--- config.mk ---
export PLATFORM = asap7
export DESIGN_NAME = uart_bus_master
export DESIGN_NICKNAME = d
export VERILOG_FILES = /design/src/rtl/uart_bus_master.sv
export SDC_FILE = /design/constraint.sdc
export NUM_CORES = 1
export LEC_CHECK = 0
export ABC_CLOCK_PERIOD_IN_PS = 315
export BUFFER_PORTS_ARGS = -buffer_cell BUFx2_ASAP7_75t_R
export CORE_MARGIN = 1
export CORE_UTILIZATION = 40
export CORNER = BC
export CTS_CLUSTER_DIAMETER = 8
export DETAILED_ROUTE_END_ITERATION = 8
export PLACE_DENSITY = 0.58
export RECOVER_POWER = 25
export SYNTH_ARGS = -nofsm -noshare
export SYNTH_HDL_FRONTEND = slang
export SYNTH_SLANG_ARGS = --single-unit
--- constraint.sdc ---
# times in ps, capacitances in fF
create_clock -name clk -period 315 [get_ports clk]
set_clock_uncertainty 5 [all_clocks]
set_input_delay 31.5 -clock clk [delete_from_list [all_inputs] [get_ports clk]]
set_output_delay 31.5 -clock clk [all_outputs]
set_load 2 [all_outputs]
--- src/rtl/uart_bus_master.sv ---
// Serial debug bridge: decodes UART command frames into 16-bit bus initiator cycles and
// returns read data / status bytes through the UART transmitter.
module uart_bus_master #(
    parameter int unsigned TIMEOUT_CYCLES = 255,
    parameter int unsigned ADDR_W         = 24
) (
    input  logic              clk,
    input  logic              reset_n,
    input  logic [7:0]        rx_data,
    input  logic              rx_valid,
    output logic [7:0]        tx_data,
    output logic              tx_start,
    input  logic              tx_active,
    output logic [ADDR_W-1:0] bus_addr,
    output logic [15:0]       bus_data_write,
    input  logic [15:0]       bus_data_read,
    output logic              bus_rw,
    output logic              bus_uds,
    output logic              bus_lds,
    output logic              bus_req,
    input  logic              bus_ack,
    output logic              busy,
    output logic              rx_drop
);

    localparam logic [7:0] CmdRdWord  = 8'h52;
    localparam logic [7:0] CmdWrWord  = 8'h57;
    localparam logic [7:0] CmdRdByte  = 8'h62;
    localparam logic [7:0] CmdWrByte  = 8'h42;
    localparam logic [7:0] RspOk      = 8'h4B;
    localparam logic [7:0] RspTimeout = 8'h54;
    localparam logic [7:0] RspBadCmd  = 8'h3F;
    localparam logic [15:0] TmoLast   = 16'(TIMEOUT_CYCLES - 1);

    typedef enum logic [2:0] {
        StIdle, StA2, StA1, StA0, StD1, StD0, StBus, StResp
    } state_e;

    state_e            state_q, state_d;
    logic [7:0]        cmd_q, cmd_d;
    logic [7:0]        dhi_q, dhi_d;
    logic [7:0]        dlo_q, dlo_d;
    logic [7:0]        tx_data_q, tx_data_d;
    logic [ADDR_W-1:0] addr_q, addr_d;
    logic [ADDR_W-1:0] bus_addr_q, bus_addr_d;
    logic [15:0]       bus_data_write_q, bus_data_write_d;
    logic [15:0]       tmo_q, tmo_d;
    logic              bus_rw_q, bus_rw_d;
    logic              bus_uds_q, bus_uds_d;
    logic              bus_lds_q, bus_lds_d;
    logic              bus_req_q, bus_req_d;
    logic [2:0][7:0]   rsp_q, rsp_d;
    logic [1:0]        rsp_cnt_q, rsp_cnt_d;
    logic [1:0]        tx_hist_q, tx_hist_d;
    logic              start_bus;
    logic              is_word;

    assign is_word = (cmd_q == CmdRdWord) || (cmd_q == CmdWrWord);

    always_comb begin
        state_d          = state_q;
        cmd_d            = cmd_q;
        addr_d           = addr_q;
        dhi_d            = dhi_q;
        dlo_d            = dlo_q;
        bus_addr_d       = bus_addr_q;
        bus_data_write_d = bus_data_write_q;
        bus_rw_d         = bus_rw_q;
        bus_uds_d        = bus_uds_q;
        bus_lds_d        = bus_lds_q;
        bus_req_d        = bus_req_q;
        tmo_d            = tmo_q;
        rsp_d            = rsp_q;
        rsp_cnt_d        = rsp_cnt_q;
        start_bus        = 1'b0;
        rx_drop          = 1'b0;

        // Two quiet cycles after each start cover the transmitter's registration latency.
        tx_start  = (state_q == StResp) && (rsp_cnt_q != 2'd0) && !tx_active &&
                    (tx_hist_q == 2'b00);
        tx_hist_d = {tx_hist_q[0], tx_start};
        tx_data_d = tx_start ? rsp_q[0] : tx_data_q;

        case (state_q)
            StIdle: begin
                if (rx_valid) begin
                    if ((rx_data == CmdRdWord) || (rx_data == CmdWrWord) ||
                        (rx_data == CmdRdByte) || (rx_data == CmdWrByte)) begin
                        cmd_d   = rx_data;
                        state_d = StA2;
                    end else begin
                        rsp_d     = {16'h0000, RspBadCmd};
                        rsp_cnt_d = 2'd1;
                        state_d   = StResp;
                    end
                end
            end
            StA2, StA1: begin
                if (rx_valid) begin
                    addr_d  = {addr_q[ADDR_W-9:0], rx_data};
                    state_d = (state_q == StA2) ? StA1 : StA0;
                end
            end
            StA0: begin
                if (rx_valid) begin
                    addr_d = {addr_q[ADDR_W-9:0], rx_data};
                    if (cmd_q == CmdWrWord) begin
                        state_d = StD1;
                    end else if (cmd_q == CmdWrByte) begin
                        state_d = StD0;
                    end else begin
                        state_d   = StBus;
                        start_bus = 1'b1;
                    end
                end
            end
            StD1: begin
                if (rx_valid) begin
                    dhi_d   = rx_data;
                    state_d = StD0;
                end
            end
            StD0: begin
                if (rx_valid) begin
                    dlo_d     = rx_data;
                    state_d   = StBus;
                    start_bus = 1'b1;
                end
            end
            StBus: begin
                rx_drop = rx_valid;
                if (bus_req_q) begin
                    if (bus_ack) begin
                        bus_req_d = 1'b0;
                        state_d   = StResp;
                        case (cmd_q)
                            CmdRdWord: begin
                                rsp_d     = {RspOk, bus_data_read[7:0], bus_data_read[15:8]};
                                rsp_cnt_d = 2'd3;
                            end
                            CmdRdByte: begin
                                rsp_d     = {8'h00, RspOk,
                                             addr_q[0] ? bus_data_read[7:0] : bus_data_read[15:8]};
                                rsp_cnt_d = 2'd2;
                            end
                            default: begin
                                rsp_d     = {16'h0000, RspOk};
                                rsp_cnt_d = 2'd1;
                            end
                        endcase
                    end else if (tmo_q == TmoLast) begin
                        bus_req_d = 1'b0;
                        state_d   = StResp;
                        rsp_d     = {16'h0000, RspTimeout};
                        rsp_cnt_d = 2'd1;
                    end else begin
                        tmo_d = tmo_q + 16'd1;
                    end
                end
            end
            StResp: begin
                rx_drop = rx_valid;
                if (tx_start) begin
                    rsp_d     = {8'h00, rsp_q[2], rsp_q[1]};
                    rsp_cnt_d = rsp_cnt_q - 2'd1;
                    if (rsp_cnt_q == 2'd1) begin
                        state_d = StIdle;
                    end
                end
            end
            default: state_d = StIdle;
        endcase

        // Bus outputs are loaded from the next-state address/data so they go live one cycle
        // after the final frame byte.
        if (start_bus) begin
            bus_req_d  = 1'b1;
            tmo_d      = '0;
            bus_rw_d   = (cmd_q == CmdRdWord) || (cmd_q == CmdRdByte);
            bus_addr_d = is_word ? {addr_d[ADDR_W-1:1], 1'b0} : addr_d;
            bus_uds_d  = is_word || !addr_d[0];
            bus_lds_d  = is_word || addr_d[0];
            case (cmd_q)
                CmdWrWord: bus_data_write_d = {dhi_d, dlo_d};
                CmdWrByte: bus_data_write_d = {dlo_d, dlo_d};
                default:   bus_data_write_d = '0;
            endcase
        end
    end

    always_ff @(posedge clk or negedge reset_n) begin
        if (!reset_n) begin
            state_q          <= StIdle;
            cmd_q            <= '0;
            addr_q           <= '0;
            dhi_q            <= '0;
            dlo_q            <= '0;
            tx_data_q        <= '0;
            bus_addr_q       <= '0;
            bus_data_write_q <= '0;
            bus_rw_q         <= 1'b0;
            bus_uds_q        <= 1'b0;
            bus_lds_q        <= 1'b0;
            bus_req_q        <= 1'b0;
            tmo_q            <= '0;
            rsp_q            <= '0;
            rsp_cnt_q        <= '0;
            tx_hist_q        <= '0;
        end else begin
            state_q          <= state_d;
            cmd_q            <= cmd_d;
            addr_q           <= addr_d;
            dhi_q            <= dhi_d;
            dlo_q            <= dlo_d;
            tx_data_q        <= tx_data_d;
            bus_addr_q       <= bus_addr_d;
            bus_data_write_q <= bus_data_write_d;
            bus_rw_q         <= bus_rw_d;
            bus_uds_q        <= bus_uds_d;
            bus_lds_q        <= bus_lds_d;
            bus_req_q        <= bus_req_d;
            tmo_q            <= tmo_d;
            rsp_q            <= rsp_d;
            rsp_cnt_q        <= rsp_cnt_d;
            tx_hist_q        <= tx_hist_d;
        end
    end

    assign tx_data        = tx_data_d;
    assign bus_addr       = bus_addr_q;
    assign bus_data_write = bus_data_write_q;
    assign bus_rw         = bus_rw_q;
    assign bus_uds        = bus_uds_q;
    assign bus_lds        = bus_lds_q;
    assign bus_req        = bus_req_q;
    assign busy           = (state_q != StIdle);

endmodule

--- asap7_excerpts/config.mk ---
# Some lines of asap7/config.mk
# The design's config.mk overrides what is set with ?=.
export DONT_USE_CELLS          = *x1p*_ASAP7* *xp*_ASAP7*
export DONT_USE_CELLS          += SDF* ICG*
export IO_PLACER_H             ?= M4
export IO_PLACER_V             ?= M5
export MIN_ROUTING_LAYER       ?= M2
export MIN_CLK_ROUTING_LAYER   ?= M4
export MAX_ROUTING_LAYER       ?= M7
--- asap7_excerpts/tech.lef ---
# Some lines of asap7/lef/asap7_tech_1x_201209.lef
LAYER M1
  TYPE ROUTING ;
  DIRECTION VERTICAL ;
  PITCH 0.036 ;
  WIDTH 0.018 ;
END M1
LAYER M2
  TYPE ROUTING ;
  DIRECTION HORIZONTAL ;
  WIDTH 0.018 ;
  PITCH 0.045 0.036 ;
END M2
LAYER M3
  TYPE ROUTING ;
  DIRECTION VERTICAL ;
  PITCH 0.036 ;
  WIDTH 0.018 ;
END M3
LAYER M4
  TYPE ROUTING ;
  DIRECTION HORIZONTAL ;
  PITCH 0.048 ;
  WIDTH 0.024 ;
END M4
LAYER M5
  TYPE ROUTING ;
  DIRECTION VERTICAL ;
  PITCH 0.048 ;
  WIDTH 0.024 ;
END M5
LAYER M6
  TYPE ROUTING ;
  DIRECTION HORIZONTAL ;
  PITCH 0.064 ;
  WIDTH 0.032 ;
END M6
LAYER M7
  TYPE ROUTING ;
  DIRECTION VERTICAL ;
  PITCH 0.064 ;
  WIDTH 0.032 ;
  TYPE ROUTING ;
  DIRECTION VERTICAL ;
END M7
# Some lines of asap7/lef/asap7sc7p5t_28_R_1x_220121a.lef
SITE asap7sc7p5t
  CLASS CORE ;
  SIZE 0.054 BY 0.270 ;
END asap7sc7p5t
--- asap7_excerpts/setRC.tcl ---
# Some lines of asap7/setRC.tcl
# kohm/um and fF/um, for estimates until the routed wires are extracted.
set_layer_rc -layer M2 -resistance 4.62311E-02 -capacitance 1.84542E-01
set_layer_rc -layer M3 -resistance 3.63251E-02 -capacitance 1.53955E-01
set_layer_rc -layer M4 -resistance 2.03083E-02 -capacitance 1.89434E-01
set_layer_rc -layer M5 -resistance 1.93005E-02 -capacitance 1.71593E-01
set_layer_rc -layer M6 -resistance 1.18619E-02 -capacitance 1.76146E-01
set_layer_rc -layer M7 -resistance 1.25311E-02 -capacitance 1.47030E-01
set_wire_rc -signal -resistance 3.23151E-02 -capacitance 1.73323E-01
set_wire_rc -clock -resistance 5.13971E-02 -capacitance 1.44549E-01
--- asap7_excerpts/cells.lib ---
/* Excerpt of the cell library that the flow read, with its values unchanged. It holds, for a
   selection of cell families, the type with the most total area after synthesis of run 1. It also
   covers part of the worst setup path after layout of run 1. Some of that path's arcs have their
   delay table, in full. Where several tables fit an arc's edges, the slowest sets its delay; tables
   that set no delay on this path are left out. Units and nominal conditions, the same in each file,
   are given once. Everything else is left out. */
/* asap7/lib/NLDM/asap7sc7p5t_AO_RVT_FF_nldm_211120.lib.gz */
library (asap7sc7p5t_AO_RVT_FF_nldm_211120) {
  delay_model : table_lookup;
  capacitive_load_unit (1,ff);
  leakage_power_unit : "1pW";
  time_unit : "1ps";
  voltage_unit : "1V";
  input_threshold_pct_fall : 50;
  input_threshold_pct_rise : 50;
  nom_temperature : 0;
  nom_voltage : 0.77;
  output_threshold_pct_fall : 50;
  output_threshold_pct_rise : 50;
  slew_lower_threshold_pct_fall : 10;
  slew_lower_threshold_pct_rise : 10;
  slew_upper_threshold_pct_fall : 90;
  slew_upper_threshold_pct_rise : 90;
  operating_conditions (PVT_0P77V_0C) {
    process : 1;
    temperature : 0;
    voltage : 0.77;
  }
  lu_table_template (delay_template_7x7_x1) {
    variable_1 : input_net_transition;
    variable_2 : total_output_net_capacitance;
  }
  cell (AOI21x1_ASAP7_75t_R) {
    area : 0.11664;
    leakage_power () {
      value : 80.7926;
    }
    pin (Y) {
      direction : output;
      function : "(!A1 * !B) + (!A2 * !B)";
      timing () {
        related_pin : "B";
        timing_sense : negative_unate;
        timing_type : combinational;
        when : "(A1 * !A2)";
        cell_fall (delay_template_7x7_x1) {
          index_1 ("5, 10, 20, 40, 80, 160, 320");
          index_2 ("0.36, 0.72, 1.44, 2.88, 5.76, 11.52, 23.04");
          values ( \
            "4.49521, 5.20291, 6.55455, 9.24786, 14.3432, 24.3733, 44.3596", \
            "5.55736, 6.48864, 8.12205, 10.7903, 15.9704, 26.0171, 45.893", \
            "6.92996, 8.177, 10.2935, 13.6661, 19.081, 29.1646, 49.1058", \
            "8.7669, 10.3678, 13.1575, 17.6704, 24.6527, 35.6503, 55.5246", \
            "11.2195, 13.2521, 16.8531, 22.5878, 32.0359, 46.455, 68.7293", \
            "14.1036, 16.7391, 21.3972, 29.1406, 41.4509, 60.7632, 90.0763", \
            "16.8282, 20.3894, 26.6167, 36.9627, 53.321, 79.154, 118.192" \
          );
        }
      }
    }
    pin (A1) {
      direction : input;
      capacitance : 1.23979;
      rise_capacitance : 1.22328;
      fall_capacitance : 1.23979;
    }
    pin (A2) {
      direction : input;
      capacitance : 1.08977;
      rise_capacitance : 1.08884;
      fall_capacitance : 1.08977;
    }
    pin (B) {
      direction : input;
      capacitance : 1.24162;
      rise_capacitance : 1.24162;
      fall_capacitance : 1.23913;
    }
  }
}
/* asap7/lib/NLDM/asap7sc7p5t_INVBUF_RVT_FF_nldm_220122.lib.gz */
library (asap7sc7p5t_INVBUF_RVT_FF_nldm_211120) {
  lu_table_template (delay_template_7x7_x1) {
    variable_1 : input_net_transition;
    variable_2 : total_output_net_capacitance;
  }
  cell (INVx2_ASAP7_75t_R) {
    area : 0.05832;
    pin (Y) {
      direction : output;
      function : "!A";
      timing () {
        related_pin : "A";
        timing_sense : negative_unate;
        timing_type : combinational;
        cell_rise (delay_template_7x7_x1) {
          index_1 ("5, 10, 20, 40, 80, 160, 320");
          index_2 ("1.44, 2.88, 5.76, 11.52, 23.04, 46.08, 92.16");
          values ( \
            "4.89116, 6.83512, 10.7036, 18.2808, 33.4802, 63.7118, 124.294", \
            "6.27745, 8.52927, 12.3304, 19.9639, 35.1223, 65.3697, 125.889", \
            "8.25895, 11.2629, 15.8389, 23.4689, 38.5453, 68.7406, 129.233", \
            "10.978, 14.9511, 21.1601, 30.3434, 45.7047, 75.9444, 136.188", \
            "14.7425, 20.1642, 28.4331, 40.8575, 59.4439, 89.9515, 150.031", \
            "20.3441, 27.3995, 38.5863, 55.3843, 80.322, 117.479, 178.268", \
            "28.7247, 38.2065, 52.6754, 75.2637, 109.333, 159.068, 234.122" \
          );
        }
      }
    }
    pin (A) {
      direction : input;
      capacitance : 1.32045;
      rise_capacitance : 1.31949;
      fall_capacitance : 1.32045;
    }
  }
}
/* asap7/lib/NLDM/asap7sc7p5t_OA_RVT_FF_nldm_211120.lib.gz */
library (asap7sc7p5t_OA_RVT_FF_nldm_211120) {
  cell (OA21x2_ASAP7_75t_R) {
    area : 0.10206;
    leakage_power () {
      value : 118.393;
    }
    pin (Y) {
      direction : output;
      function : "(A1 * B) + (A2 * B)";
    }
    pin (A1) {
      direction : input;
      capacitance : 0.618357;
      rise_capacitance : 0.61012;
      fall_capacitance : 0.618357;
    }
    pin (A2) {
      direction : input;
      capacitance : 0.64849;
      rise_capacitance : 0.64849;
      fall_capacitance : 0.648421;
    }
    pin (B) {
      direction : input;
      capacitance : 0.636321;
      rise_capacitance : 0.636321;
      fall_capacitance : 0.629252;
    }
  }
}
/* asap7/lib/NLDM/asap7sc7p5t_SIMPLE_RVT_FF_nldm_211120.lib.gz */
library (asap7sc7p5t_SIMPLE_RVT_FF_nldm_250407) {
  lu_table_template (delay_template_7x7) {
    variable_1 : input_net_transition;
    variable_2 : total_output_net_capacitance;
  }
  cell (AND2x2_ASAP7_75t_R) {
    area : 0.08748;
    cell_leakage_power : 91.3895;
    leakage_power () {
      value : 91.3895;
    }
    pin (Y) {
      direction : output;
      function : "(A * B)";
    }
    pin (A) {
      direction : input;
      capacitance : 0.565527;
      rise_capacitance : 0.565527;
      fall_capacitance : 0.554236;
    }
    pin (B) {
      direction : input;
      capacitance : 0.577011;
      rise_capacitance : 0.576139;
      fall_capacitance : 0.577011;
    }
  }
  cell (OR3x1_ASAP7_75t_R) {
    area : 0.08748;
    pin (Y) {
      direction : output;
      function : "(A) + (B) + (C)";
      timing () {
        related_pin : "B";
        timing_sense : positive_unate;
        timing_type : combinational;
        cell_fall (delay_template_7x7) {
          index_1 ("5, 10, 20, 40, 80, 160, 320");
          index_2 ("0.72, 1.44, 2.88, 5.76, 11.52, 23.04, 46.08");
          values ( \
            "19.2169, 21.7814, 26.0397, 33.4254, 47.1044, 73.8192, 127.044", \
            "20.2748, 22.8326, 27.0857, 34.4821, 48.1633, 74.8882, 128.115", \
            "22.4748, 25.0305, 29.2927, 36.6892, 50.3726, 77.0935, 130.352", \
            "25.9875, 28.6273, 33.0291, 40.5594, 54.3197, 81.0686, 134.302", \
            "31.447, 34.216, 38.7115, 46.3394, 60.2711, 87.1582, 140.417", \
            "40.3625, 43.3191, 47.9924, 55.8124, 69.782, 96.7108, 150.181", \
            "54.7927, 58.0733, 63.2417, 71.4313, 85.6963, 112.686, 165.906" \
          );
        }
      }
    }
    pin (A) {
      direction : input;
      capacitance : 0.653695;
      rise_capacitance : 0.653695;
      fall_capacitance : 0.652467;
    }
    pin (B) {
      direction : input;
      capacitance : 0.613187;
      rise_capacitance : 0.60146;
      fall_capacitance : 0.613187;
    }
    pin (C) {
      direction : input;
      capacitance : 0.646268;
      rise_capacitance : 0.633163;
      fall_capacitance : 0.646268;
    }
  }
}
/* asap7/lib/NLDM/asap7sc7p5t_SEQ_RVT_FF_nldm_220123.lib */
library (asap7sc7p5t_SEQ_RVT_FF_nldm_220123) {
  cell (DFFASRHQNx1_ASAP7_75t_R) {
    area : 0.37908;
    leakage_power () {
      value : 190.671;
    }
    pin (QN) {
      direction : output;
      function : "IQN";
    }
    pin (CLK) {
      direction : input;
      capacitance : 0.503152;
      rise_capacitance : 0.503152;
      fall_capacitance : 0.502958;
    }
    pin (D) {
      direction : input;
      capacitance : 0.623429;
      rise_capacitance : 0.623429;
      fall_capacitance : 0.620511;
    }
    pin (RESETN) {
      direction : input;
      capacitance : 0.802909;
      rise_capacitance : 0.802909;
      fall_capacitance : 0.800303;
    }
    pin (SETN) {
      direction : input;
      capacitance : 1.16446;
      rise_capacitance : 1.16211;
      fall_capacitance : 1.16446;
    }
    ff (IQN,IQNN) {
      clear : "!SETN";
      clocked_on : "CLK";
      next_state : "!D";
      preset : "!RESETN";
    }
  }
}
## After elaboration in Yosys (flattened, before gate mapping)

Cells that the tools add are included.

- Register bits after elaboration: 147
- Bits in writable memories: 0
- Latch bits: 0
- Memories: 0
- Output and inout bits: 55
- Memory bits (read-only): 0

- Multiplexer cells: 57
- $lt $le $gt $ge: 0
- Equal/unequal tests: 29
- Reductions and logical operators: 26
- Divide/modulo/power cells: 0
- Bitwise operators: 0
- $add $sub $neg: 2
- Multiply operators: 0
- Shift-type cells: 0

Operator list:

| cell | number |
|---|---|
| $mux 24 | 8 |
| $mux 16 | 5 |
| $pmux 24 s3 | 1 |
| $eq 8x7->1 const B | 8 |
| $mux 8 | 6 |
| $pmux 23 s2 | 1 |
| $mux 3 | 11 |
| $pmux 16 s2 | 1 |
| $pmux 3 s7 | 1 |
| $ne 2x2->1 const B | 9 |
| $add 16x1->16 const B | 1 |
| $eq 16x8->1 const B | 1 |
| $mux 2 | 8 |
| $eq 3x3->1 const B | 4 |
| $mux 1 | 12 |
| $reduce_and 9->1 | 1 |
| $logic_or 1x1->1 | 7 |
| $eq 3x2->1 const B | 2 |
| $pmux 2 s3 | 1 |
| $reduce_and 6->1 | 1 |
| $reduce_bool 2->1 | 3 |
| $reduce_bool 3->1 | 2 |
| $ne 2x1->1 const B | 2 |
| $pmux 2 s2 | 1 |
| other kinds (13) | 17 |

## Longest topological paths before layout

Gate-level depths: netlist of run 1.

- Depth after elaboration: 7
- Mapped depth: 9
- Mapped depth without buffers: 6

## Least setup slack after synthesis of run 1

OpenSTA, ideal clock, no wires.

- Path type: register to output
- From: register state_q[0]
- To: output tx_data[2]
- Stages on the path, launching flop included: 8
- Path buffers: 3
- Arrival: 196.5 ps
- Path slack: 82.0 ps
- Required time: 278.5 ps
- Cells stage by stage: DFFASRHQNx1 > BUFx2 > BUFx2 > OR3x1 > OR2x2 > BUFx2 > NAND2x1 > OA21x2

- Cells in the longest elaborated chain, start to end: 5

RTL lines:

| element | RTL line | RTL |
|---|---|---|
| start: declaration | 39 | `state_e state_q, state_d;` |
| start signal: assignment | 193 | `state_q <= StIdle;` |
| start signal: assignment | 210 | `state_q <= state_d;` |
| $eq 3x3->1 | 79 | `tx_start = (state_q == StResp) && (rsp_cnt_q != 2'd0) && !tx_active &&` |
| $logic_and 1x1->1 (3 in series) | 79 |  |
| $mux 8 | 82 | `tx_data_d = tx_start ? rsp_q[0] : tx_data_q;` |
| end: declaration | 11 | `output logic [7:0] tx_data,` |

No other way between the ends.

## Worst setup path in the final report of run 1

- From: register state_q[1]
- To: output tx_data[6]

Same word-level chain as after synthesis.

## Cells and area after synthesis of run 1, for the excerpt's cell types

Cells by type:

| cell | number | total area (µm²) |
|---|---|---|
| DFFASRHQNx1 | 140 | 53.071 |
| AND2x2 | 59 | 5.161 |
| OA21x2 | 47 | 4.797 |
| AOI21x1 | 38 | 4.432 |
| OR3x1 | 17 | 1.487 |
| INVx2 | 1 | 0.058 |
| types not in the excerpt (34) | 341 | 30.151 |
| total | 643 | 99.159 |

## Cell delays on the worst setup path of the routed design of run 1

Extracted parasitics: loads include the wires, and delays are computed at the effective capacitance, not at the whole load.

- Path type: register to output
- Clock arrival at the launching flip-flop: 61.6 ps

Arcs:

| cell | timing arc | transitions | wire delay to the input (ps) | input slew (ps) | fanout | load (fF) | cell delay (ps) |
|---|---|---|---|---|---|---|---|
| DFFASRHQNx1 | CLK to QN | rise to fall | 0.0 | 11.0 | 3 | 4.35 | 53.3 |
| BUFx6f | A to Y | fall to fall | 0.3 | 35.7 | 11 | 10.66 | 23.6 |
| OR3x1 | B to Y | fall to fall | 0.6 | 14.3 | 4 | 3.75 | 29.9 |
| OR2x4 | A to Y | fall to fall | 1.0 | 24.7 | 11 | 12.98 | 34.9 |
| INVx2 | A to Y | fall to rise | 2.4 | 26.9 | 8 | 5.30 | 16.5 |
| AND2x2 | B to Y | rise to rise | 0.8 | 22.5 | 1 | 1.32 | 18.9 |
| AOI21x1 | B to Y | rise to fall | 0.1 | 8.3 | 2 | 1.45 | 7.6 |
| BUFx2 | A to Y | fall to fall | 0.2 | 13.9 | 1 | 2.16 | 17.3 |

- Arrival: 269.1 ps
- Required time: 278.5 ps
- Path slack: 9.4 ps

==> results of run 1 <==
==> critical path, cell delays in order, from the launching register on <==
cell and delay (ps):
DFFASRHQNx1 53, BUFx6f 24, OR3x1 30, OR2x4 35, INVx2 17, AND2x2 19
AOI21x1 8, BUFx2 17
==> final cells by class <==
| class | count | area (sq um) |
|---|---|---|
| Fill cell | 1290 | 125 |
| Sequential cell | 140 | 53.1 |
| Multi-Input combinational cell | 392 | 39.8 |
| Timing Repair Buffer | 132 | 9.94 |
| Tie cell | 140 | 6.12 |
| Clock buffer | 21 | 4.18 |
| Inverter | 81 | 3.57 |
| Tap cell | 116 | 3.38 |
| Clock inverter | 10 | 1.15 |
==> worst paths after layout <==
path / cells past startpoint / slack, ps / endpoint
min in group asynchronous: 4 / 17 / dlo_q[3]$_DFF_PN0_
setup / recovery: 7 / 9 / tx_data[6]
max in group asynchronous: 5 / 174 / addr_q[10]$_DFF_PN0_
hold reg to reg: 1 / 31 / tx_hist_q[1]$_DFF_PN0_
setup reg to reg: 8 / 41 / rsp_q[1]$_DFFE_PN0P_
hold / removal: 3 / 2 / dlo_q[5]$_DFF_PN0_
==> logic make-up after synthesis <==
kind of cell / count (synthesis) / synth area share
buffers and inverters: 110 / 0.0631
DFF: 140 / 0.535
other: 1 / 0.000441
xor gates and xnor gates: 7 / 0.0115
AOI/OAI and AO/OA: 182 / 0.202
and+or+nand+nor: 203 / 0.188
==> routing by layer <==
metal / wire length, um / vias up / share of wire
M5: 53 / 0 / 0.025
M4: 142 / 59 / 0.068
M3: 1040 / 354 / 0.50
M7: 0 / - / 0
M6: 0 / 0 / 0
M2: 848 / 3943 / 0.41
M1: - / 2548 / -
==> stage by stage <==
step / hold slack (ps) / setup slack (ps)
after floorplan: 9.60 / 82.0
after global placement: 30.3 / 42.1
after detailed placement: 30.6 / 38.4
after CTS: 0.484 / 0.719
after global routing: 0.247 / 0.639
final: 1.52 / 9.40
==> state kept, by name, indices dropped and copies added, names as in the netlist <==
| register | cells |
|---|---|
| cmd_q | 8 |
| tmo_q | 16 |
| state_q | 3 |
| bus_addr | 24 |
| tx_hist_q | 2 |
| addr_q | 24 |
| dhi_q | 8 |
| tx_data_q | 8 |
| rsp_cnt_q | 2 |
| rsp_q | 17 |
| bus_uds | 1 |
| bus_data_write | 16 |
| bus_req | 1 |
| dlo_q | 8 |
| bus_lds | 1 |
| bus_rw | 1 |
==> what timing repair did <==
| action | in CTS | in global routing |
|---|---|---|
| endpoints found under the hold margin | 70 | 0 |
| resized for setup | 1 | 3 |
| setup buffers | 0 | 6 |
| endpoints found under the setup margin | 6 | 6 |
| hold buffers | 33 | 0 |
==> power groups by stage <==
stage | Clock (mW) | Combinational [mW] | Sequential [mW]
after detailed placement | 0 | 1.29 | 1.16
after global placement | 0 | 1.27 | 1.16
after global routing | 0.713 | 1.40 | 1.15
final | 0.684 | 1.34 | 1.14
after floorplan | 0 | 1.08 | 1.13
after CTS | 0.692 | 1.31 | 1.15
==> cells in the final DEF, fill, tap and decap left out, types with 2 or more instances in the layout <==
master       netlist  routed
XNOR2x2            2       2
INVx2              1       2
OR3x1             17      17
TIEHIx1            1     140
AO32x1             4       4
INVx5              0       4
OR4x1             10      10
AOI211x1           3       3
BUFx10             0      16
OA21x2            47      47
BUFx3              9      12
AOI21x1           38      38
OA211x2            3       3
BUFx12             0       2
AO22x1             8       8
AO221x1           11      11
AND3x1            24      24
BUFx2             13     118
OR2x2             10       9
AO21x2             2       2
OAI21x1           13      13
AND5x1             3       3
BUFx8              0       2
NAND2x1           46      46
NOR2x1            13      13
INVx4              0       4
INVx1             80      79
AND4x1            15      15
DFFASRHQNx1      140     140
AO21x1            49      49
AND2x2            59      59
BUFx6f             5       2
XOR2x2             4       4
==> metrics.md, run 1 <==
| Metric | Value |
|---|---|
| Peak supply drop | `6690 uV` |
| I/O Buffers | `just over 80` |
| Fin nets | `933` |
| Status | `complete, no violations` |
| Share of layout cells above drive strength 1 | `0.325` |
| CP Capture Type | `output pin` |
| Slew of the pin with the lowest slew margin | `213 ps` |
| M3 usage | `0.159` |
| Most used routing layer | `M2` |
| DR vias | `6904` |
| Post-Route WL | `between 2000 and 2500 um` |
| Clock Latency Late Sink | `around 64 ps` |
| Yosys warning count | `1` |
| Leak pwr | `57.6 nW` |
| Final Wtd Congestion | `0.550` |
| NetSw | `1.13 mW` |
| Placed Instances | `962` |
| Clk slew on worst S/H paths | `approximately 12 ps` |
| DP Wirelength | `1430 um` |
| Element type at the critical path start | `flop` |
| Synthesis-to-layout area growth | `22.3%` |
| Starting Density | `0.403` |
| 1st-iter DRT viols | `about 160` |
| Final cycle utilization of the critical path | `0.970` |
| Most instantiated cells after synthesis | `DFFASRHQNx1, INVx1, AND2x2, AO21x1, OA21x2` |
| Seq pwr share | `0.360` |
| Clock power share | `0.216` |
| Slew Limit Fails | `0` |
| Total global-route track usage | `0.0801` |
| Overall Power | `3.16 mW` |
| WS Path Type | `reg -> out` |
| Post-synth top flop | `DFFASRHQNx1` |
| Synth area leaders | `DFFASRHQNx1, AND2x2, OA21x2, AOI21x1, AO21x1` |
| Hold Crit Start | `rx_data[5]` |
| ANT cells | `0` |
| Remaining global-route overflow | `0` |
| Max-cap violation count | `0` |
| Largest net degree at the start of global routing | `47` |
| Worst reg2reg startpoint | `state_q[1]$_DFFE_PN0P_` |
| Leading area contributor after synthesis | `DFFASRHQNx1` |
| Post-Synthesis Cells | `roughly 640` |
| Placed Area | `113 sq um` |
| Detail-routed via count per cell | `6.69` |
| CTS tree | `built` |
| Pwr/cell area | `approximately 26000 nW/um^2` |
| Post-synth ARST share | `1.00` |
| Final non-filler cell total | `1032` |
| Number of distinct library cells after synthesis | `40` |
| Routed len/inst | `about 2.0 um` |
| Die span in x | `between 15 and 20 um` |
| Number of global-route vias before repair | `6388` |
| Core Area | `246 sq um` |
| CP arrival | `269 ps` |
| Final setup viols | `0` |
| Hold WC Path Type | `in -> reg` |
| DRC Markers | `0` |
| Synthesized area per cell | `0.154 sq um` |
| Internal power | `2.03 mW` |
| TritonCTS buffer count | `17` |
| Setup TNS | `0 ps` |
| Max_slew headroom | `0.335` |
| Final critical-path required period | `306 ps` |
| M2 GRT Util | `0.191` |
| Number of synthesized register bits | `140` |
| Register area share after synthesis | `0.535` |
| Final Cell Area | `121 sq um` |
| Max Fclk | `3270 MHz` |
| Util after Layout | `0.493` |
| Mapped cell area | `~99 sq um` |
| DRT Pass-1 Iters | `4` |
| Unrepaired setup endpoints after global routing | `no` |
| Setup crit start | `state_q[1]$_DFFE_PN0P_` |
| First-pass GRT wire length | `3300 um` |
| I/O Pins | `84` |
| Comb power frac | `0.424` |
| Clk sink count | `140` |
| Htree depth | `4` |
| Top cell type's share of synthesized area | `0.535` |
| Final Hold Viols | `0` |
| Final antenna-violating net count | `0` |
| Req. time, crit path | `279 ps` |
| Die area | `between 300 and 400 sq um` |
| Row count | `58` |
| Critical path peak fanout | `11` |
| Clk Tree Root Cell | `BUFx4` |
| Leading cell type by number of instances after synthesis | `DFFASRHQNx1` |
| M4 GRT Util | `0.0243` |
| Die Ht | `between 15 and 20 um` |
| Switching portion of total power | `0.357` |
| CTS Buffer Depth | `2` |
Note: power is estimated with default switching activity, not from simulation.
==> run 2, diff against run 1 <==
Settings changed: CORE_MARGIN 1 to not set, PLACE_DENSITY 0.58 to 0.71.
==> run 2 against run 1 <==
Against the previous run: sequential share of layout area down 0.13 points; critical path type unchanged; total power fell by 1.2%; largest cell class unchanged; maximum frequency is 3.1% higher.
==> metrics.md, run 2 (same netlist as run 1, synthesis figures left out) <==
| Metric | Value |
|---|---|
| Peak supply drop | `7150 uV (was 6690 uV)` |
| Crit path max-delay cell type | `DFFASRHQNx1 (unchanged)` |
| First-pass GRT wire length | `3230 um (was 3300 um)` |
| Overall Power | `3.13 mW (was 3.16 mW)` |
| Largest net degree at the start of global routing | `59 (was 47)` |
| Final antenna-violating net count | `0 (unchanged)` |
| R2R Setup Slk | `46 ps (was 41 ps)` |
| CTS tree | `built (unchanged)` |
| I/O Buffers | `83 (unchanged)` |
| Leak pwr | `57.7 nW (was 57.6 nW)` |
| Clk sink count | `140 (unchanged)` |
| Most frequent cells in the layout | `DFFASRHQNx1, TIEHIx1, BUFx2, INVx1, AND2x2 (unchanged)` |
| CP peak stage delay | `62 ps (was 53 ps)` |
| Final setup viols | `0 (unchanged)` |
| Die span in x | `17.7 um (unchanged)` |
| CTS Buffer Depth | `2 (unchanged)` |
| DP Wirelength | `1400 um (was 1430 um)` |
| Unrepaired setup endpoints after global routing | `no (unchanged)` |
| Total global-route track usage | `0.0788 (was 0.0801)` |
| Remaining global-route overflow | `0 (unchanged)` |
| Hold Crit Start | `rx_data[3] (was rx_data[5])` |
| Max_slew headroom | `0.229 (was 0.335)` |
| Fin nets | `935 (was 933)` |
| Req. time, crit path | `279 ps (about the same)` |
| Element type at the critical path start | `flop (unchanged)` |
| ANT cells | `0 (unchanged)` |
| Clk slew on worst S/H paths | `12 ps (about the same)` |
| Max Fclk | `3370 MHz (was 3270 MHz)` |
| R2R Path End | `rsp_q[1]$_DFFE_PN0P_ (unchanged)` |
| Max-cap violation count | `0 (unchanged)` |
| Status | `complete, no violations (unchanged)` |
| Synthesis-to-layout area growth | `22.6% (was 22.3%)` |
| DRC Markers | `0 (unchanged)` |
| Slew Limit Fails | `0 (unchanged)` |
| Reg2Reg Depth | `7 (was 8)` |
| CP Capture Type | `output pin (unchanged)` |
| Final cycle utilization of the critical path | `0.941 (was 0.970)` |
| Clk Tree Root Cell | `BUFx4 (unchanged)` |
| Clock Latency Late Sink | `64 ps (about the same)` |
| Core Area | `246 sq um (unchanged)` |
| Die area | `315 sq um (unchanged)` |
| Slew of the pin with the lowest slew margin | `247 ps (was 213 ps)` |
| Final Wtd Congestion | `0.552 (was 0.550)` |
| Critical path peak fanout | `11 (unchanged)` |
| TritonCTS buffer count | `17 (unchanged)` |
| Share of layout cells above drive strength 1 | `0.328 (was 0.325)` |
| WP buf/inv | `2 (was 3)` |
| Worst hold path endpoint | `dhi_q[3]$_DFF_PN0_ (was dlo_q[5]$_DFF_PN0_)` |
| Hold Slack | `1.94 ps (was 1.52 ps)` |
| Worst reg2reg startpoint | `state_q[1]$_DFFE_PN0P_ (unchanged)` |
| DR vias | `6948 (was 6904)` |
| I/O Pins | `84 (unchanged)` |
| Row count | `58 (unchanged)` |
| Final Hold Viols | `0 (unchanged)` |
| Pwr/cell area | `25700 nW/um^2 (was 26100 nW/um^2)` |
| Largest delay share family, worst path | `simple AND/OR/NAND/NOR gates (unchanged)` |
| Final critical-path required period | `296 ps (was 306 ps)` |
| DRT Pass-1 Iters | `4 (unchanged)` |
| Post-Route WL | `2010 um (was 2080 um)` |
| Hold WC Path Type | `in -> reg (unchanged)` |
| Crit-path cells | `OR3x1 > OR2x4 > INVx2 > AND2x2 > AOI21x1 > BUFx2 (was BUFx6f > OR3x1 > OR2x4 > INVx2 > AND2x2 > AOI21x1 > BUFx2)` |
| Detail-routed via count per cell | `6.71 (was 6.69)` |
| Number of global-route vias before repair | `6442 (was 6388)` |
| WS Path Type | `reg -> out (unchanged)` |
| Starting Density | `0.403 (unchanged)` |
| Htree depth | `4 (unchanged)` |
| WHS Path Cells | `5 (was 3)` |
| Setup TNS | `0 ps (unchanged)` |
| Die Ht | `17.7 um (unchanged)` |
| 1st-iter DRT viols | `162 (was 158)` |
| CP arrival | `260 ps (was 269 ps)` |
| Util after Layout | `0.494 (was 0.493)` |
| Routed len/inst | `1.95 um (was 2.02 um)` |
## run 2: changes by cell type in the layout (fill, tap and decap cells not counted), sizes merged
cell and change:
INV +2, CKINVDC +1
## run 2: area by class of cell
type,instances,area [sq um]
repair buffers,134,10.2
well taps,116,3.38
tie cells,140,6.12
clock buffers,19,3.78
inverters,81,3.57
multi-input cells,392,39.8
clock inverters,13,1.71
flip-flops and latches,140,53.1
fillers,1267,124
## run 2: worst max-delay path by stage
stage | startpoint | cells after the start | end
2_1_floorplan | state_q[0]$_DFFE_PN0P_ | 7 | tx_data[2]
3_3_place_gp | state_q[2]$_DFFE_PN0P_ | 7 | rsp_cnt_q[0]$_DFFE_PN0P_
3_5_place_dp | state_q[2]$_DFFE_PN0P_ | 7 | rsp_cnt_q[0]$_DFFE_PN0P_
4_1_cts | state_q[2]$_DFFE_PN0P_ | 7 | tx_data[7]
5_1_grt | state_q[1]$_DFFE_PN0P_ | 6 | tx_data[0]
6_report | state_q[1]$_DFFE_PN0P_ | 6 | tx_data[1]
## run 2: stage by stage
| stage | worst slack (ps) | cell area (sq um) | std cells |
|---|---|---|---|
| 2_1_floorplan | 82.0 | 105 | 782 |
| 3_3_place_gp | 44.6 | 113 | 964 |
| 3_5_place_dp | 42.5 | 113 | 964 |
| 4_1_cts | 1.95 | 121 | 1030 |
| 5_1_grt | 8.09 | 122 | 1035 |
| 6_report | 18.6 | 122 | 1035 |
## run 2: power breakdown
| part | internal [mW] | switching (mW) |
|---|---|---|
| Combinational | 0.629 | 0.682 |
| Sequential | 0.997 | 0.143 |
| Clock | 0.365 | 0.309 |
## run 2: routing by layer
metal / track usage / routed length, um / vias up / part of all wire
M7: 0 / 0 / - / 0
M6: 0 / 0 / 0 / 0
M5: 0.0228 / 64 / 0 / 0.032
M4: 0.0237 / 176 / 70 / 0.087
M3: 0.156 / 1010 / 427 / 0.50
M2: 0.186 / 764 / 3899 / 0.38
M1: - / - / 2552 / -
## run 2: timing repair
item | CTS | global route
setup endpoints to repair | 6 | 6
setup buffers | 0 | 1
gates resized for setup | 1 | 1
hold buffers | 34 | 4
endpoints found under the hold margin | 73 | 4
## run 2: tightest hold or removal path, stage by stage
cell and delay, ps:
BUFx2 11, BUFx2 14, INVx1 8, NAND2x1 6
OA21x2 12
==> run 3, diff against run 2 <==
Settings changed: MAX_ROUTING_LAYER set to M5, PLACE_DENSITY 0.71 to 0.61.
==> run 3 against run 2 <==
Against the previous run: sequential cell count unchanged; non-clock buffer count decreased by 1; clock power increased by 4.9%; combinational power about the same; global-route usage increased by 2.5 points.
==> metrics.md, run 3 (same netlist as run 1, synthesis figures left out) <==
| Metric | Value |
|---|---|
| Setup TNS | `0 ps (unchanged)` |
| Fin nets | `934 (was 935)` |
| Wire length on M3 | `978 um (was 1010 um)` |
| Seq pwr share | `0.360 (was 0.365)` |
| Max-cap violation count | `0 (unchanged)` |
| Pwr/cell area | `26000 nW/um^2 (was 25700 nW/um^2)` |
| Max Fclk | `3340 MHz (was 3370 MHz)` |
| Status | `complete, no violations (unchanged)` |
| Routed len/inst | `1.96 um (was 1.95 um)` |
| Final critical-path required period | `299 ps (was 296 ps)` |
| Clk slew on worst S/H paths | `12 ps (about the same)` |
| WS Path Type | `reg -> out (unchanged)` |
| Core Area | `246 sq um (unchanged)` |
| Max_slew headroom | `0.572 (was 0.229)` |
| Hold WC Path Type | `in -> reg (unchanged)` |
| Total global-route track usage | `0.104 (was 0.0788)` |
| Element type at the critical path start | `flop (unchanged)` |
| Slew of the pin with the lowest slew margin | `137 ps (was 247 ps)` |
| Crit-path cells | `BUFx5 > OR3x1 > OR2x4 > INVx3 > AND2x2 > AOI21x1 > BUFx2 (was OR3x1 > OR2x4 > INVx2 > AND2x2 > AOI21x1 > BUFx2)` |
| Crit path max-delay cell type | `DFFASRHQNx1 (unchanged)` |
| Final cycle utilization of the critical path | `0.951 (was 0.941)` |
| CTS tree | `built (unchanged)` |
| Remaining global-route overflow | `0 (unchanged)` |
| Htree depth | `4 (unchanged)` |
| M4 WL post-DR | `129 um (was 176 um)` |
| TritonCTS buffer count | `17 (unchanged)` |
| Final antenna-violating net count | `0 (unchanged)` |
| 1st-iter DRT viols | `157 (was 162)` |
| DR top layer | `M5 (unchanged)` |
| Peak supply drop | `7480 uV (was 7150 uV)` |
| Final setup viols | `0 (unchanged)` |
| DRT Pass-1 Iters | `4 (unchanged)` |
| Wire length on M2 | `848 um (was 764 um)` |
| Clock power share | `0.224 (was 0.216)` |
| I/O Buffers | `83 (unchanged)` |
| Share of layout cells above drive strength 1 | `0.327 (was 0.328)` |
| DP Wirelength | `1380 um (was 1400 um)` |
| Row count | `58 (unchanged)` |
| Req. time, crit path | `279 ps (about the same)` |
| Die area | `315 sq um (unchanged)` |
| Most frequent cells in the layout | `DFFASRHQNx1, TIEHIx1, BUFx2, INVx1, AND2x2 (unchanged)` |
| Leak pwr | `58.0 nW (was 57.7 nW)` |
| Final Wtd Congestion | `0.575 (was 0.552)` |
| Starting Density | `0.403 (unchanged)` |
| ANT cells | `0 (unchanged)` |
| CTS Buffer Depth | `2 (unchanged)` |
| Number of global-route vias before repair | `6282 (was 6442)` |
| Final Hold Viols | `0 (unchanged)` |
| Detail-routed via count per cell | `6.60 (was 6.71)` |
| CP Capture Type | `output pin (unchanged)` |
| Synthesis-to-layout area growth | `22.5% (was 22.6%)` |
| Clk Tree Root Cell | `BUFx4 (unchanged)` |
| Internal power | `2.04 mW (was 1.99 mW)` |
| DRC Markers | `0 (unchanged)` |
| CP arrival | `263 ps (was 260 ps)` |
| Die Ht | `17.7 um (unchanged)` |
| Unrepaired setup endpoints after global routing | `no (unchanged)` |
| DR vias | `6826 (was 6948)` |
| Clock Latency Late Sink | `63 ps (was 64 ps)` |
| Die span in x | `17.7 um (unchanged)` |
| Hold Slack | `3.05 ps (was 1.94 ps)` |
| Largest net degree at the start of global routing | `41 (was 59)` |
| Switching portion of total power | `0.354 (was 0.363)` |
| CP peak stage delay | `42 ps (was 62 ps)` |
| Post-Route WL | `2030 um (was 2010 um)` |
| Clk sink count | `140 (unchanged)` |
| Critical path peak fanout | `20 (was 11)` |
| NetSw | `1.12 mW (was 1.13 mW)` |
| Comb power frac | `0.416 (was 0.420)` |
| I/O Pins | `84 (unchanged)` |
| First-pass GRT wire length | `3250 um (was 3230 um)` |
| Slew Limit Fails | `0 (unchanged)` |
[run 3: cell types whose count changed in the layout (fill, tap and decap cells not counted), moves of 2 or more]
cell,previous run,this run
BUFx3,7,10
BUFx6f,4,1
INVx5,7,4
BUFx12,1,3
[run 3: routing by layer]
layer | vias to the layer above | GRT usage
M1 | 2551 | -
M2 | 3870 | 0.195
M3 | 329 | 0.154
M4 | 76 | 0.0170
M5 | 0 | 0.0257
M6 | 0 | -
M7 | - | -
[run 3: critical path: cells and delay by family, from the launching register on]
| kind | cells | cell delay (ps) |
|---|---|---|
| flops | 1 | 42 |
| compound gates | 1 | 7 |
| simple gates | 3 | 83 |
| buf+inv | 3 | 60 |
[run 3: power groups by stage]
stage                     Clock [mW]  Combinational, mW  Sequential (mW)
after global routing           0.733               1.38             1.15
after detailed placement           0               1.30             1.15
after global placement             0               1.29             1.15
after floorplan                    0               1.08             1.13
after CTS                      0.712               1.32             1.14
final                          0.707               1.31             1.14
[run 3: final timing paths]
check                                       start                      to  slack (ps)  depth (start not counted)
setup / recovery           state_q[0]$_DFFE_PN0P_              tx_data[7]          16                          7
setup reg to reg           state_q[2]$_DFFE_PN0P_    rsp_q[1]$_DFFE_PN0P_          53                          8
hold / removal                   bus_data_read[0]    rsp_q[8]$_DFFE_PN0P_           3                          4
min in group asynchronous                 reset_n    rsp_q[0]$_DFFE_PN0P_          18                          4
max in group asynchronous                 reset_n      dhi_q[0]$_DFF_PN0_         242                          4
hold reg to reg            tx_hist_q[0]$_DFF_PN0_  tx_hist_q[1]$_DFF_PN0_          32                          1
[run 3: repair_timing]
| item | 4_1_cts | 5_1_grt |
|---|---|---|
| gates cloned | 0 | 0 |
| gates resized for setup | 2 | 3 |
| endpoints found under the hold margin | 76 | 1 |
| hold buffers | 34 | 1 |
| endpoints found under the setup margin | 6 | 6 |
| pin swaps | 0 | 0 |
| setup buffers | 0 | 1 |
[run 3: cell type report]
class | count | area, sq um
clock buffer | 23 | 4.49
fill | 1353 | 125
tie | 140 | 6.12
clock inverter | 9 | 1.06
inverter | 81 | 3.59
multi-input combinational | 392 | 39.8
timing repair buffer | 133 | 9.96
sequential | 140 | 53.1
tap | 116 | 3.38
[run 3: metrics by stage]
step | instance area (sq um) | utilization | power [mW] | instances | worst slack, ps
6_report | 121 | 0.494 | 3.16 | 1034 | 15.5
5_1_grt | 121 | 0.494 | 3.26 | 1034 | 3.36
4_1_cts | 121 | 0.494 | 3.17 | 1032 | 4.82
3_5_place_dp | 113 | 0.461 | 2.45 | 966 | 57.5
3_3_place_gp | 113 | 0.461 | 2.44 | 966 | 58.1
2_1_floorplan | 105 | - | 2.21 | 782 | 82.0
